### src/rtl/branch_predictor.sv
// rtl/branch_predictor.sv - 2-bit saturating-counter branch direction predictor with statistics
module branch_predictor #(
  parameter int INDEX_BITS = 6
) (
  input  logic        clk,
  input  logic        rst,
  input  logic        if_valid,
  input  logic [31:0] if_pc,
  output logic        pred_valid,
  output logic        pred_taken,
  input  logic        ex_valid,
  input  logic [6:0]  ex_opcode,
  input  logic [31:0] ex_pc,
  input  logic        ex_branch_ctrl,
  input  logic        ex_pred_taken,
  output logic        mispredict,
  output logic [31:0] branch_cnt,
  output logic [31:0] miss_cnt
);

  localparam int         ENTRIES    = 1 << INDEX_BITS;
  localparam logic [6:0] OPC_BRANCH = 7'b1100011;
  localparam logic [1:0] WEAK_NT    = 2'b01;

  logic [1:0]            table_q [ENTRIES];
  logic [INDEX_BITS-1:0] if_idx;
  logic [INDEX_BITS-1:0] ex_idx;
  logic                  is_branch;
  logic                  unused_pc_bits;

  // Word-aligned PCs: drop the byte offset, no tags so aliasing PCs share an entry
  assign if_idx = if_pc[INDEX_BITS+1:2];
  assign ex_idx = ex_pc[INDEX_BITS+1:2];

  assign unused_pc_bits = ^{if_pc[31:INDEX_BITS+2], if_pc[1:0],
                            ex_pc[31:INDEX_BITS+2], ex_pc[1:0]};

  // Only conditional branches train the table; JAL/JALR and everything else are ignored
  assign is_branch = ex_valid & (ex_opcode == OPC_BRANCH);

  // Flush request goes straight to the pipeline, suppressed while in reset
  assign mispredict = ~rst & is_branch & (ex_branch_ctrl ^ ex_pred_taken);

  // Counter table: reset to weak not-taken, saturating train on each resolved branch
  always_ff @(posedge clk) begin
    if (rst) begin
      for (int i = 0; i < ENTRIES; i++) begin
        table_q[i] <= WEAK_NT;
      end
    end else if (is_branch) begin
      if (ex_branch_ctrl) begin
        if (table_q[ex_idx] != 2'b11) begin
          table_q[ex_idx] <= table_q[ex_idx] + 2'b01;
        end
      end else begin
        if (table_q[ex_idx] != 2'b00) begin
          table_q[ex_idx] <= table_q[ex_idx] - 2'b01;
        end
      end
    end
  end

  // Registered lookup; the nonblocking table write gives read-before-write on collisions
  always_ff @(posedge clk) begin
    if (rst) begin
      pred_valid <= 1'b0;
      pred_taken <= 1'b0;
    end else if (if_valid) begin
      pred_valid <= 1'b1;
      pred_taken <= table_q[if_idx][1];
    end else begin
      pred_valid <= 1'b0;
    end
  end

  // Statistics counters, free-running and wrapping modulo 2^32
  always_ff @(posedge clk) begin
    if (rst) begin
      branch_cnt <= 32'd0;
      miss_cnt   <= 32'd0;
    end else begin
      if (is_branch) begin
        branch_cnt <= branch_cnt + 32'd1;
      end
      if (mispredict) begin
        miss_cnt <= miss_cnt + 32'd1;
      end
    end
  end

endmodule

### config.mk
export PLATFORM = ihp-sg13g2
export DESIGN_NAME = branch_predictor
export DESIGN_NICKNAME = d
export VERILOG_FILES = /design/src/rtl/branch_predictor.sv
export SDC_FILE = /design/constraint.sdc
export NUM_CORES = 1
export LEC_CHECK = 0
export BUFFER_PORTS_ARGS = -buffer_cell sg13g2_buf_2
export CORE_MARGIN = 24
export CORE_UTILIZATION = 55
export CTS_BUF_LIST = sg13g2_buf_4 sg13g2_buf_8
export DETAILED_ROUTE_END_ITERATION = 10
export GPL_TIMING_DRIVEN = 1
export PLACE_DENSITY = 0.78
export SYNTH_ARGS = -nofsm -noshare
export SYNTH_HDL_FRONTEND = slang
export SYNTH_SLANG_ARGS = --single-unit
### constraint.sdc
create_clock -name clk -period 5.6 [get_ports clk]
set_clock_uncertainty 0.05 [all_clocks]
set_input_delay 1.4 -clock clk [delete_from_list [all_inputs] [get_ports clk]]
set_output_delay 1.4 -clock clk [all_outputs]
set_load 0.01 [all_outputs]
==> results of run 1 <==
==> sequential cells by signal, indices dropped and copies added (netlist names) <==
name,count
pred_taken,1
branch_cnt,32
table_q,128
miss_cnt,32
pred_valid,1
==> per-stage QoR <==
| stage | util | instances | setup WS, ps | cell area (um2) | hold slack [ps] |
|---|---|---|---|---|---|
| finish | 0.655 | 1350 | 1450 | 23100 | 279 |
| global route | 0.655 | 1350 | 1340 | 23100 | 305 |
| CTS | 0.655 | 1350 | 1500 | 23100 | 279 |
| detailed placement | 0.622 | 1299 | 1180 | 21900 | 270 |
| global placement | 0.622 | 1299 | 1200 | 21900 | 261 |
| floorplan | - | 1192 | 1920 | 21300 | 258 |
==> synth_stat cells <==
cell,n
sg13g2_nor4_1,3
sg13g2_inv_4,1
sg13g2_a21o_1,2
sg13g2_nor3_2,1
sg13g2_xor2_1,25
sg13g2_buf_8,5
sg13g2_buf_4,4
sg13g2_a221oi_1,6
sg13g2_nand2b_1,12
sg13g2_or4_1,4
sg13g2_nand3_1,15
sg13g2_mux4_1,41
sg13g2_mux2_1,149
sg13g2_and4_1,7
sg13g2_a21oi_2,4
sg13g2_nand2_1,74
sg13g2_nor3_1,12
sg13g2_a21oi_1,7
sg13g2_and2_1,29
sg13g2_xnor2_1,39
sg13g2_buf_1,46
sg13g2_dfrbpq_1,194
sg13g2_a22oi_1,7
sg13g2_tiehi,1
sg13g2_or2_1,69
sg13g2_nor2b_2,1
sg13g2_buf_16,7
sg13g2_buf_2,4
sg13g2_nand2_2,8
sg13g2_and3_1,5
sg13g2_nand4_1,16
sg13g2_o21ai_1,9
sg13g2_nor2_1,87
sg13g2_inv_1,18
sg13g2_nor2b_1,77
sg13g2_nor4_2,10
==> path summary, 6_finish.rpt <==
check | cells after the start | slack [ps] | startpoint | end
max | 13 | 1450 | ex_pc[2] | table_q[48][0]$_SDFFCE_PN1P_
max reg2reg | 10 | 3120 | table_q[15][0]$_SDFFCE_PN1P_ | table_q[48][0]$_SDFFCE_PN1P_
min reg2reg | 2 | 280 | branch_cnt[14]$_SDFFE_PP0P_ | branch_cnt[14]$_SDFFE_PP0P_
min | 2 | 280 | branch_cnt[14]$_SDFFE_PP0P_ | branch_cnt[14]$_SDFFE_PP0P_
==> metal layers <==
layer / up-vias / wire length, um
Metal3: 135 / 16800
Metal1: 4134 / -
Metal4: 0 / 793
Metal2: 3493 / 18600
Metal5: - / 0
==> layout make-up <==
| type | count | area, um2 | area share |
|---|---|---|---|
| Sequential cell | 194 | 9500 | 0.412 |
| Clock buffer | 49 | 1160 | 0.0501 |
| Timing Repair Buffer | 173 | 1420 | 0.0617 |
| Tie cell | 194 | 1410 | 0.0610 |
| Clock inverter | 2 | 10.9 | 0.000472 |
| Multi-Input combinational cell | 719 | 9460 | 0.410 |
| Inverter | 19 | 109 | 0.00472 |
==> report_power, final <==
group | internal (mW) | switching, mW
combinational | 0.0585 | 0.0981
clock | 0.642 | 0.386
sequential | 1.81 | 0.000116
==> cells in the final DEF (no fill, tap or decap), types with 8 or more instances in the layout <==
| master | instances |
|---|---|
| sg13g2_xnor2_1 | 39 |
| sg13g2_nor4_2 | 10 |
| sg13g2_mux2_1 | 149 |
| sg13g2_dfrbpq_1 | 194 |
| sg13g2_mux4_1 | 41 |
| sg13g2_nand2_2 | 8 |
| sg13g2_or2_1 | 69 |
| sg13g2_xor2_1 | 25 |
| sg13g2_nor2_1 | 87 |
| sg13g2_and2_1 | 29 |
| sg13g2_buf_1 | 81 |
| sg13g2_buf_8 | 49 |
| sg13g2_nor3_1 | 12 |
| sg13g2_nand2_1 | 74 |
| sg13g2_inv_1 | 20 |
| sg13g2_nand2b_1 | 12 |
| sg13g2_nor2b_1 | 77 |
| sg13g2_buf_2 | 92 |
| sg13g2_tiehi | 194 |
| sg13g2_nand4_1 | 16 |
| sg13g2_o21ai_1 | 9 |
| sg13g2_nand3_1 | 15 |
==> worst max-delay path, cell delays in order <==
cell and delay, ps:
sg13g2_buf_2 120, sg13g2_buf_1 230, sg13g2_buf_1 320, sg13g2_mux4_1 320, sg13g2_nand4_1 60, sg13g2_and4_1 150, sg13g2_o21ai_1 110, sg13g2_or4_1 260
sg13g2_nor4_1 540, sg13g2_buf_1 280, sg13g2_nor4_2 140, sg13g2_nand2_1 160, sg13g2_mux2_1 190
==> cells by family (layout without fill, tap and decap cells) <==
group,after synthesis,after routing,synth area share
buffers and inverters,85,243,0.0488
and+or+nand+nor,430,430,0.194
other,1,194,0.000364
muxes,190,190,0.214
xor gates and xnor gates,64,64,0.0466
AOI/OAI and AO/OA,35,35,0.0196
DFF,194,194,0.477
==> Flow_metrics.wiki, run 1 <==
{| class="wikitable"
! Metric !! Value
|-
| Via total after detailed routing || 7,762
|-
| Metal4 Resource Use GR || 0.000906
|-
| Layer carrying the most global-route usage || Metal2
|-
| Critical path capture point type || flip-flop
|-
| Post-detailed-routing wire length || 36,200 um
|-
| Proportion of synthesized chip area in sequential cells || 0.477
|-
| Setup repair after global routing missed its margin || no
|-
| Peak clock frequency supported by timing || 241 MHz
|-
| Synth cell types || 36
|-
| Number of pins exceeding their max-slew limit in the final report || 0
|-
| Clock tree sinks || 194
|-
| Clock tree from TritonCTS || done
|-
| Post-Syn Area per Cell || 20.0 um2
|-
| Actual transition at the worst max-transition pin || 847 ps
|-
| Overall track demand over capacity in global routing || 0.0839
|-
| # fillers || 1,699
|-
| P&R area growth vs syn || 15.7%
|-
| Min Clock Period, post-route || 4150 ps
|-
| Cell Pwr Density || 130 nW/um2
|-
| Instance count of the mapped netlist || 999
|-
| Maximum count of clock buffers along a single path || 3
|-
| DRC marker count from the first detailed-route iteration || 400
|-
| Pin count of the biggest net entering global routing || 17
|-
| Syn. warnings || 1
|-
| First-pass GRT wire length || 56,100 um
|-
| Post-cts hold buffer count || 0
|-
| Num ports || 144
|-
| Num rows || 49
|-
| Number of hold violations in the final report || 0
|-
| Accumulated negative setup slack || 0 ps
|-
| Number of buffers inserted by port buffering || 91
|-
| Data required time at the worst endpoint || 5740 ps
|-
| Router iterations before antenna repair || 5
|-
| Max transition margin || 0.662
|-
| Clock insertion delay at the later pin of the skew report || 320 ps
|-
| Sum of overflow across all layers after global routing || 0
|-
| Outcome || finished with violations
|-
| Clock-pin slew reported for the worst setup and hold paths after clock tree synthesis || 30 ps
|-
| Synth Register Bits || 194
|-
| Vias in the first global route || 8,334
|-
| Antenna Nets Post-Route || 0
|-
| Full die area || 56,800 um2
|-
| Kind of launch point of the worst setup path || input port
|-
| Yosys top cell area share || 0.477
|-
| Initial cell density of the core || 0.566
|-
| Antenna cell count || 0
|-
| Number of antenna violations at the first check in global routing || 0
|-
| Total setup buffers inserted after CTS || 0
|-
| Arrival time reported for the critical path endpoint || 4280 ps
|-
| Hpwl dp || 27,500 um
|-
| Fraction of final layout cells with drive strength greater than 1 || 0.123
|-
| Cts bufs inserted || 49
|-
| Final Cycle Share || 0.740
|-
| Well tap count || 0
|-
| Cells taking the most area after synthesis || sg13g2_dfrbpq_1 48%, sg13g2_mux2_1 14%, sg13g2_mux4_1 7.8%
|-
| Post-synth design cell area || 19,900 um2
|-
| Number of max-fanout violations in the final report || 1
|-
| Core footprint || 35,200 um2
|-
| Type of the tightest min-delay check || flip-flop to flip-flop
|-
| Average wire length per cell after detail routing || 26.8 um
|-
| Cell taking the most area after synthesis || sg13g2_dfrbpq_1
|-
| Per-cell via count in the routed design || 5.75
|-
| Metal3 Usage GRT || 0.141
|-
| Crit Path Max Fanout || 8
|-
| Placer's final routability congestion estimate || 0.577
|-
| Remaining DRCs || 0
|-
| Layout Nets || 1,427
|-
| Setup-failing EPs final || 0
|-
| Total power consumption of the routed design || 3.00 mW
|-
| Max-Cap Viols || 0
|-
| Static power due to leakage || 886 nW
|-
| Width of the chip || 238 um
|-
| Die Span Y || 238 um
|-
| Resized Gates After CTS || 0
|-
| Peak supply drop || 0.00512 V
|-
| Metal2 Usage GRT || 0.199
|-
| Violated checks || max-fanout violations
|-
| Cell at the root of the clock tree || sg13g2_buf_8
|-
| Critical setup path kind || input port to flip-flop
|-
| Number of H-tree levels || 5
|}
(Power assumes the default switching activity.)
==> inputs of run 2 (changes only) <==
--- a/config.mk
+++ b/config.mk
@@ -7,11 +7,11 @@
 export LEC_CHECK = 0
 export BUFFER_PORTS_ARGS = -buffer_cell sg13g2_buf_2
 export CORE_MARGIN = 24
-export CORE_UTILIZATION = 55
+export CORE_UTILIZATION = 54
 export CTS_BUF_LIST = sg13g2_buf_4 sg13g2_buf_8
 export DETAILED_ROUTE_END_ITERATION = 10
 export GPL_TIMING_DRIVEN = 1
-export PLACE_DENSITY = 0.78
+export PLACE_DENSITY = 0.8
 export SYNTH_ARGS = -nofsm -noshare
 export SYNTH_HDL_FRONTEND = slang
 export SYNTH_SLANG_ARGS = --single-unit
==> constraint.sdc (replaced) <==
create_clock -name clk -period 3.4 [get_ports clk]
set_clock_uncertainty 0.05 [all_clocks]
set_input_delay 0.85 -clock clk [delete_from_list [all_inputs] [get_ports clk]]
set_output_delay 0.85 -clock clk [all_outputs]
set_load 0.01 [all_outputs]
==> run 2 against run 1 <==
The flow still finishes with violations (max-fanout violations); clock power up 65%; global-route usage is 0.095 points higher; setup slack worse by 1000 ps; via count up 0.33%; combinational power increased by 69%; sequential power is 65% higher; critical path depth is 7 lower; routed wire length rose by 1.7%; first-iteration DRC count increased by 7.5%; non-clock buffer count grew 13; register-to-register slack lost 1900 ps; flip-flop and latch count is the same; critical endpoint is now mispredict.
==> Flow_metrics.wiki, run 2 (synthesis results as in run 1) <==
{| class="wikitable"
! Metric !! Value
|-
| Outcome || finished with violations
|-
| Violated checks || max-fanout violations
|-
| Arrival time reported for the critical path endpoint || 2060 ps
|-
| Layout Nets || 1,440
|-
| Overall track demand over capacity in global routing || 0.0848
|-
| Crit Path Max Fanout || 6
|-
| Peak supply drop || 0.00325 V
|-
| Total setup buffers inserted after CTS || 0
|-
| Static power due to leakage || 952 nW
|-
| Max transition margin || 0.838
|-
| Final Cycle Share || 0.870
|-
| Post-detailed-routing wire length || 36,900 um
|-
| Clock tree sinks || 194
|-
| Min Clock Period, post-route || 2960 ps
|-
| Kind of launch point of the worst setup path || input port
|-
| Clock-pin slew reported for the worst setup and hold paths after clock tree synthesis || 30 ps
|-
| Placer's final routability congestion estimate || 0.570
|-
| Hpwl dp || 28,100 um
|-
| Fraction of final layout cells with drive strength greater than 1 || 0.129
|-
| Via total after detailed routing || 7,788
|-
| Number of hold violations in the final report || 0
|-
| Accumulated negative setup slack || 0 ps
|-
| Number of max-fanout violations in the final report || 1
|-
| Register with the highest flop count || table_q
|-
| Average wire length per cell after detail routing || 27.0 um
|-
| Width of the chip || 240 um
|-
| Num ports || 144
|-
| Maximum count of clock buffers along a single path || 3
|-
| Pin count of the biggest net entering global routing || 17
|-
| Number of antenna violations at the first check in global routing || 0
|-
| Clock insertion delay at the later pin of the skew report || 310 ps
|-
| P&R area growth vs syn || 16.5%
|-
| Number of pins exceeding their max-slew limit in the final report || 0
|-
| Type of the tightest min-delay check || flip-flop to flip-flop
|-
| First-pass GRT wire length || 57,300 um
|-
| Number of buffers inserted by port buffering || 91
|-
| Remaining DRCs || 0
|-
| Critical setup path kind || input port to output pin
|-
| Core footprint || 36,300 um2
|-
| Sum of overflow across all layers after global routing || 0
|-
| Full die area || 57,700 um2
|-
| Antenna Nets Post-Route || 0
|-
| Top Registers || table_q (128), branch_cnt (32), miss_cnt (32)
|-
| Peak clock frequency supported by timing || 338 MHz
|-
| Post-cts hold buffer count || 0
|-
| Critical path capture point type || output pin
|-
| Die Span Y || 240 um
|-
| Fin util || 0.640
|-
| Leading cell types in the layout, fill and taps excluded || 194 x sg13g2_dfrbpq_1, 194 x sg13g2_tiehi, 149 x sg13g2_mux2_1
|-
| Cts bufs inserted || 49
|-
| Resized Gates After CTS || 0
|-
| Antenna cell count || 0
|-
| Clock tree from TritonCTS || done
|-
| Num rows || 50
|-
| Setup-failing EPs final || 0
|-
| Vias in the first global route || 8,257
|-
| Initial cell density of the core || 0.550
|-
| Data required time at the worst endpoint || 2500 ps
|-
| Number of H-tree levels || 5
|-
| Cell Pwr Density || 213 nW/um2
|-
| Cell at the root of the clock tree || sg13g2_buf_8
|-
| DRC marker count from the first detailed-route iteration || 430
|-
| Max-Cap Viols || 0
|-
| Well tap count || 0
|-
| Actual transition at the worst max-transition pin || 406 ps
|-
| Setup repair after global routing missed its margin || no
|-
| Largest register FFs || 128
|-
| Router iterations before antenna repair || 4
|-
| Per-cell via count in the routed design || 5.71
|}
run 2: cell count changes in the layout (fill, tap and decap cells not counted):
cell,delta
sg13g2_buf_2,+5
sg13g2_buf_1,+3
sg13g2_buf_8,+3
sg13g2_buf_4,+2
run 2: per-layer routing:
| metal | part of all wire | GRT usage | wire, um | up-vias |
|---|---|---|---|---|
| Metal5 | 0.00073 | 0 | 27 | - |
| Metal4 | 0.034 | 0.00150 | 1260 | 4 |
| Metal3 | 0.46 | 0.138 | 16900 | 163 |
| Metal2 | 0.51 | 0.207 | 18700 | 3458 |
| Metal1 | - | - | - | 4163 |
run 2: critical path: stages:
cell and delay, ps:
sg13g2_buf_2 60, sg13g2_nand4_1 160, sg13g2_nor4_2 330, sg13g2_nand2b_1 260, sg13g2_nor2b_1 240, sg13g2_buf_2 160
run 2: final timing paths:
path / start / to / slack (ps) / cells after the start
min reg2reg: branch_cnt[31]$_SDFFE_PP0P_ / branch_cnt[31]$_SDFFE_PP0P_ / 270 / 2
max reg2reg: table_q[30][0]$_SDFFCE_PN1P_ / table_q[4][0]$_SDFFCE_PN1P_ / 1240 / 11
max: ex_opcode[6] / mispredict / 440 / 6
min: branch_cnt[31]$_SDFFE_PP0P_ / branch_cnt[31]$_SDFFE_PP0P_ / 270 / 2
run 2: where the power goes:
| group | internal [mW] | switching (mW) | total [mW] |
|---|---|---|---|
| combinational | 0.102 | 0.164 | 0.266 |
| sequential | 2.98 | 0.000156 | 2.98 |
| clock | 1.06 | 0.639 | 1.70 |
run 2: stage by stage:
stage                     power (mW)  hold WS, ps  setup WS (ps)  cell area, um2  cells
after floorplan                 3.21          258            680           21300   1192
after detailed placement        3.27          267            211           22100   1312
after global routing            5.08          284            305           23200   1363
after CTS                       4.96          274            417           23200   1363
final                           4.94          272            442           23200   1363
after global placement          3.27          264            260           22100   1312
run 2: area by class of cell:
class | instances | area, um2
multi-input cells | 719 | 9460
clock inverters | 2 | 10.9
inverters | 19 | 109
flip-flops and latches | 194 | 9500
clock buffers | 49 | 1160
tie cells | 194 | 1410
fillers | 1741 | 13100
repair buffers | 186 | 1590
==> inputs of run 3 (changes only) <==
==> config.mk (replaced) <==
export PLATFORM = ihp-sg13g2
export DESIGN_NAME = branch_predictor
export DESIGN_NICKNAME = d
export VERILOG_FILES = /design/src/rtl/branch_predictor.sv
export SDC_FILE = /design/constraint.sdc
export NUM_CORES = 1
export LEC_CHECK = 0
export CORE_MARGIN = 24
export CORE_UTILIZATION = 55
export CTS_BUF_LIST = sg13g2_buf_4 sg13g2_buf_8
export DETAILED_ROUTE_END_ITERATION = 10
export DONT_BUFFER_PORTS = 1
export GPL_TIMING_DRIVEN = 1
export PLACE_DENSITY_LB_ADDON = 0.05
export SYNTH_ARGS = -nofsm -noshare
export SYNTH_HDL_FRONTEND = slang
export SYNTH_SLANG_ARGS = --single-unit
==> run 3 against run 2 <==
The run still ends with max-fanout violations unresolved; clock power about the same; worst hold slack improved by 25 ps; via count is 8.5% lower; total power down 1.6%; largest cell class unchanged; combinational power decreased by 30%; register-to-register slack worse by 130 ps; first-iteration DRC count is 7.2% lower; non-clock buffer count shrank 155; sequential share of layout area increased by 2.6 points; setup slack gained 240 ps; die area shrank 1.5%; sequential power about the same.
==> Flow_metrics.wiki, run 3 (synthesis results as in run 1) <==
{| class="wikitable"
! Metric !! Value
|-
| R2R Path End || table_q[6][0]$_SDFFCE_PN1P_
|-
| Total power consumption of the routed design || 4.86 mW
|-
| Max transition margin || 0.691
|-
| Number of hold violations in the final report || 0
|-
| Min Clock Period, post-route || 2720 ps
|-
| Pin count of the biggest net entering global routing || 199
|-
| Fraction of final layout cells with drive strength greater than 1 || 0.0613
|-
| Outcome || finished with violations
|-
| Maximum count of clock buffers along a single path || 3
|-
| Hold path startpoint || branch_cnt[14]$_SDFFE_PP0P_
|-
| Slowest cell on crit path || sg13g2_nor2b_1
|-
| Num rows || 49
|-
| Leading cell types in the layout, fill and taps excluded || 194 x sg13g2_dfrbpq_1, 194 x sg13g2_tiehi, 149 x sg13g2_mux2_1
|-
| # fillers || 1,716
|-
| Core footprint || 35,200 um2
|-
| Cell Pwr Density || 222 nW/um2
|-
| Reg2Reg Depth || 10
|-
| Static power due to leakage || 950 nW
|-
| Dominant delay contributor by cell family on the critical path || simple AND/OR/NAND/NOR gates
|-
| Setup repair after global routing missed its margin || no
|-
| Int Power || 4.11 mW
|-
| Area of the multi-input gates || 9460 um2
|-
| Antenna Nets Post-Route || 0
|-
| Clock-pin slew reported for the worst setup and hold paths after clock tree synthesis || 30 ps
|-
| Sum of overflow across all layers after global routing || 0
|-
| Area taken by flip-flops and latches || 9500 um2
|-
| Kind of launch point of the worst setup path || input port
|-
| Cell at the root of the clock tree || sg13g2_buf_8
|-
| Clock tree from TritonCTS || done
|-
| Setup-failing EPs final || 0
|-
| Hpwl dp || 24,200 um
|-
| Per-cell via count in the routed design || 5.90
|-
| Share of total power in combinational logic || 0.038
|-
| Width of the chip || 238 um
|-
| Number of pins exceeding their max-slew limit in the final report || 0
|-
| Average wire length per cell after detail routing || 29.1 um
|-
| Arrival time reported for the critical path endpoint || 1820 ps
|-
| Number of max-fanout violations in the final report || 1
|-
| R2R setup slack || 1110 ps
|-
| Final Cycle Share || 0.799
|-
| Hold depth || 2
|-
| FF-to-FF Start || table_q[18][1]$_SDFFCE_PN0P_
|-
| Accumulated negative setup slack || 0 ps
|-
| Placer's final routability congestion estimate || 0.558
|-
| Well tap count || 0
|-
| DRC marker count from the first detailed-route iteration || 399
|-
| Clock insertion delay at the later pin of the skew report || 310 ps
|-
| Critical path capture point type || output pin
|-
| CP cell instances || nand4_1, nor4_2, nand2b_1, nor2b_1
|-
| Remaining DRCs || 0
|-
| Number of cells on the critical path || 4
|-
| Max-Cap Viols || 0
|-
| Peak supply drop || 0.00305 V
|-
| Delay of the slowest cell on the worst path || 290 ps
|-
| Part of the total power dissipated in the clock network || 0.349
|-
| Layout Nets || 1,285
|-
| Via total after detailed routing || 7,125
|-
| First-pass GRT wire length || 54,200 um
|-
| Total setup buffers inserted after CTS || 0
|-
| Cts bufs inserted || 49
|-
| Vias in the first global route || 7,627
|-
| End point of the worst hold path || branch_cnt[14]$_SDFFE_PP0P_
|-
| Post-place setup slack || 341 ps
|-
| Router iterations before antenna repair || 4
|-
| Hold Worst Slack || 297 ps
|-
| Switching Power || 0.748 mW
|-
| Overall track demand over capacity in global routing || 0.0819
|-
| Largest register FFs || 128
|-
| Fin util || 0.621
|-
| Number of H-tree levels || 5
|-
| Post-cts hold buffer count || 0
|-
| Num ports || 144
|-
| Register with the highest flop count || table_q
|-
| Peak clock frequency supported by timing || 368 MHz
|-
| P&R area growth vs syn || 9.67%
|-
| Bufs and invs on worst path || 0
|-
| Initial cell density of the core || 0.566
|-
| Setup slack after layout || 685 ps
|-
| Actual transition at the worst max-transition pin || 775 ps
|-
| Sequential group share of total power || 0.613
|-
| Crit Path Max Fanout || 6
|-
| Proportion of total power due to net switching || 0.154
|-
| Data required time at the worst endpoint || 2500 ps
|-
| Post-detailed-routing wire length || 35,100 um
|-
| Number of antenna violations at the first check in global routing || 0
|-
| Critical setup path kind || input port to output pin
|-
| Antenna cell count || 0
|-
| Number of buffers inserted by port buffering || 0
|-
| Die Span Y || 238 um
|-
| Full die area || 56,800 um2
|-
| Resized Gates After CTS || 0
|-
| Violated checks || max-fanout violations
|-
| Type of the tightest min-delay check || flip-flop to flip-flop
|-
| Top Registers || table_q (128), branch_cnt (32), miss_cnt (32)
|-
| Clock tree sinks || 194
|}
[run 3: area by class of cell]
| type | count | share of cell area |
|---|---|---|
| Timing Repair Buffer | 31 | 0.0103 |
| Clock inverter | 2 | 0.000498 |
| Multi-Input combinational cell | 719 | 0.433 |
| Sequential cell | 194 | 0.435 |
| Clock buffer | 49 | 0.0528 |
| Inverter | 19 | 0.00498 |
| Tie cell | 194 | 0.0644 |
[run 3: worst max path at each step]
stage	start	endpoint
3_5_place_dp	ex_pc[2]	table_q[6][0]$_SDFFCE_PN1P_
6_report	ex_valid	mispredict
2_1_floorplan	ex_pc[2]	table_q[6][1]$_SDFFCE_PN0P_
4_1_cts	ex_pc[2]	table_q[6][0]$_SDFFCE_PN1P_
5_1_grt	ex_pc[2]	table_q[21][1]$_SDFFCE_PN0P_
3_3_place_gp	ex_pc[2]	table_q[2][0]$_SDFFCE_PN1P_
[run 3: per-layer routing]
layer | up-vias | routed length, um | global-route usage
Metal1 | 3845 | - | -
Metal2 | 3214 | 18100 | 0.193
Metal4 | 0 | 527 | 0
Metal5 | - | 0 | 0
Metal3 | 66 | 16500 | 0.140
[run 3: power groups by stage]
| stage | clock [mW] | sequential, mW | combinational (mW) |
|---|---|---|---|
| global route | 1.82 | 2.98 | 0.206 |
| floorplan | 0 | 3.01 | 0.203 |
| CTS | 1.73 | 2.98 | 0.183 |
| finish | 1.70 | 2.98 | 0.185 |
| detailed placement | 0 | 3.01 | 0.183 |
| global placement | 0 | 3.01 | 0.182 |
[run 3: worst register-to-register path, stage delays in order, from the launching register on]
cell             delay, ps
sg13g2_dfrbpq_1        200
sg13g2_mux4_1          170
sg13g2_and2_1          100
sg13g2_a21oi_2          30
sg13g2_o21ai_1         190
sg13g2_nor4_2          110
sg13g2_a221oi_1        640
sg13g2_nor4_2          190
sg13g2_buf_1           220
sg13g2_and2_1          140
sg13g2_o21ai_1         120
[run 3: through the flow]
| step | instances | area [um2] |
|---|---|---|
| 2_1_floorplan | 1192 | 21300 |
| 3_3_place_gp | 1157 | 20700 |
| 3_5_place_dp | 1157 | 20700 |
| 4_1_cts | 1208 | 21900 |
| 5_1_grt | 1208 | 21900 |
| 6_report | 1208 | 21900 |
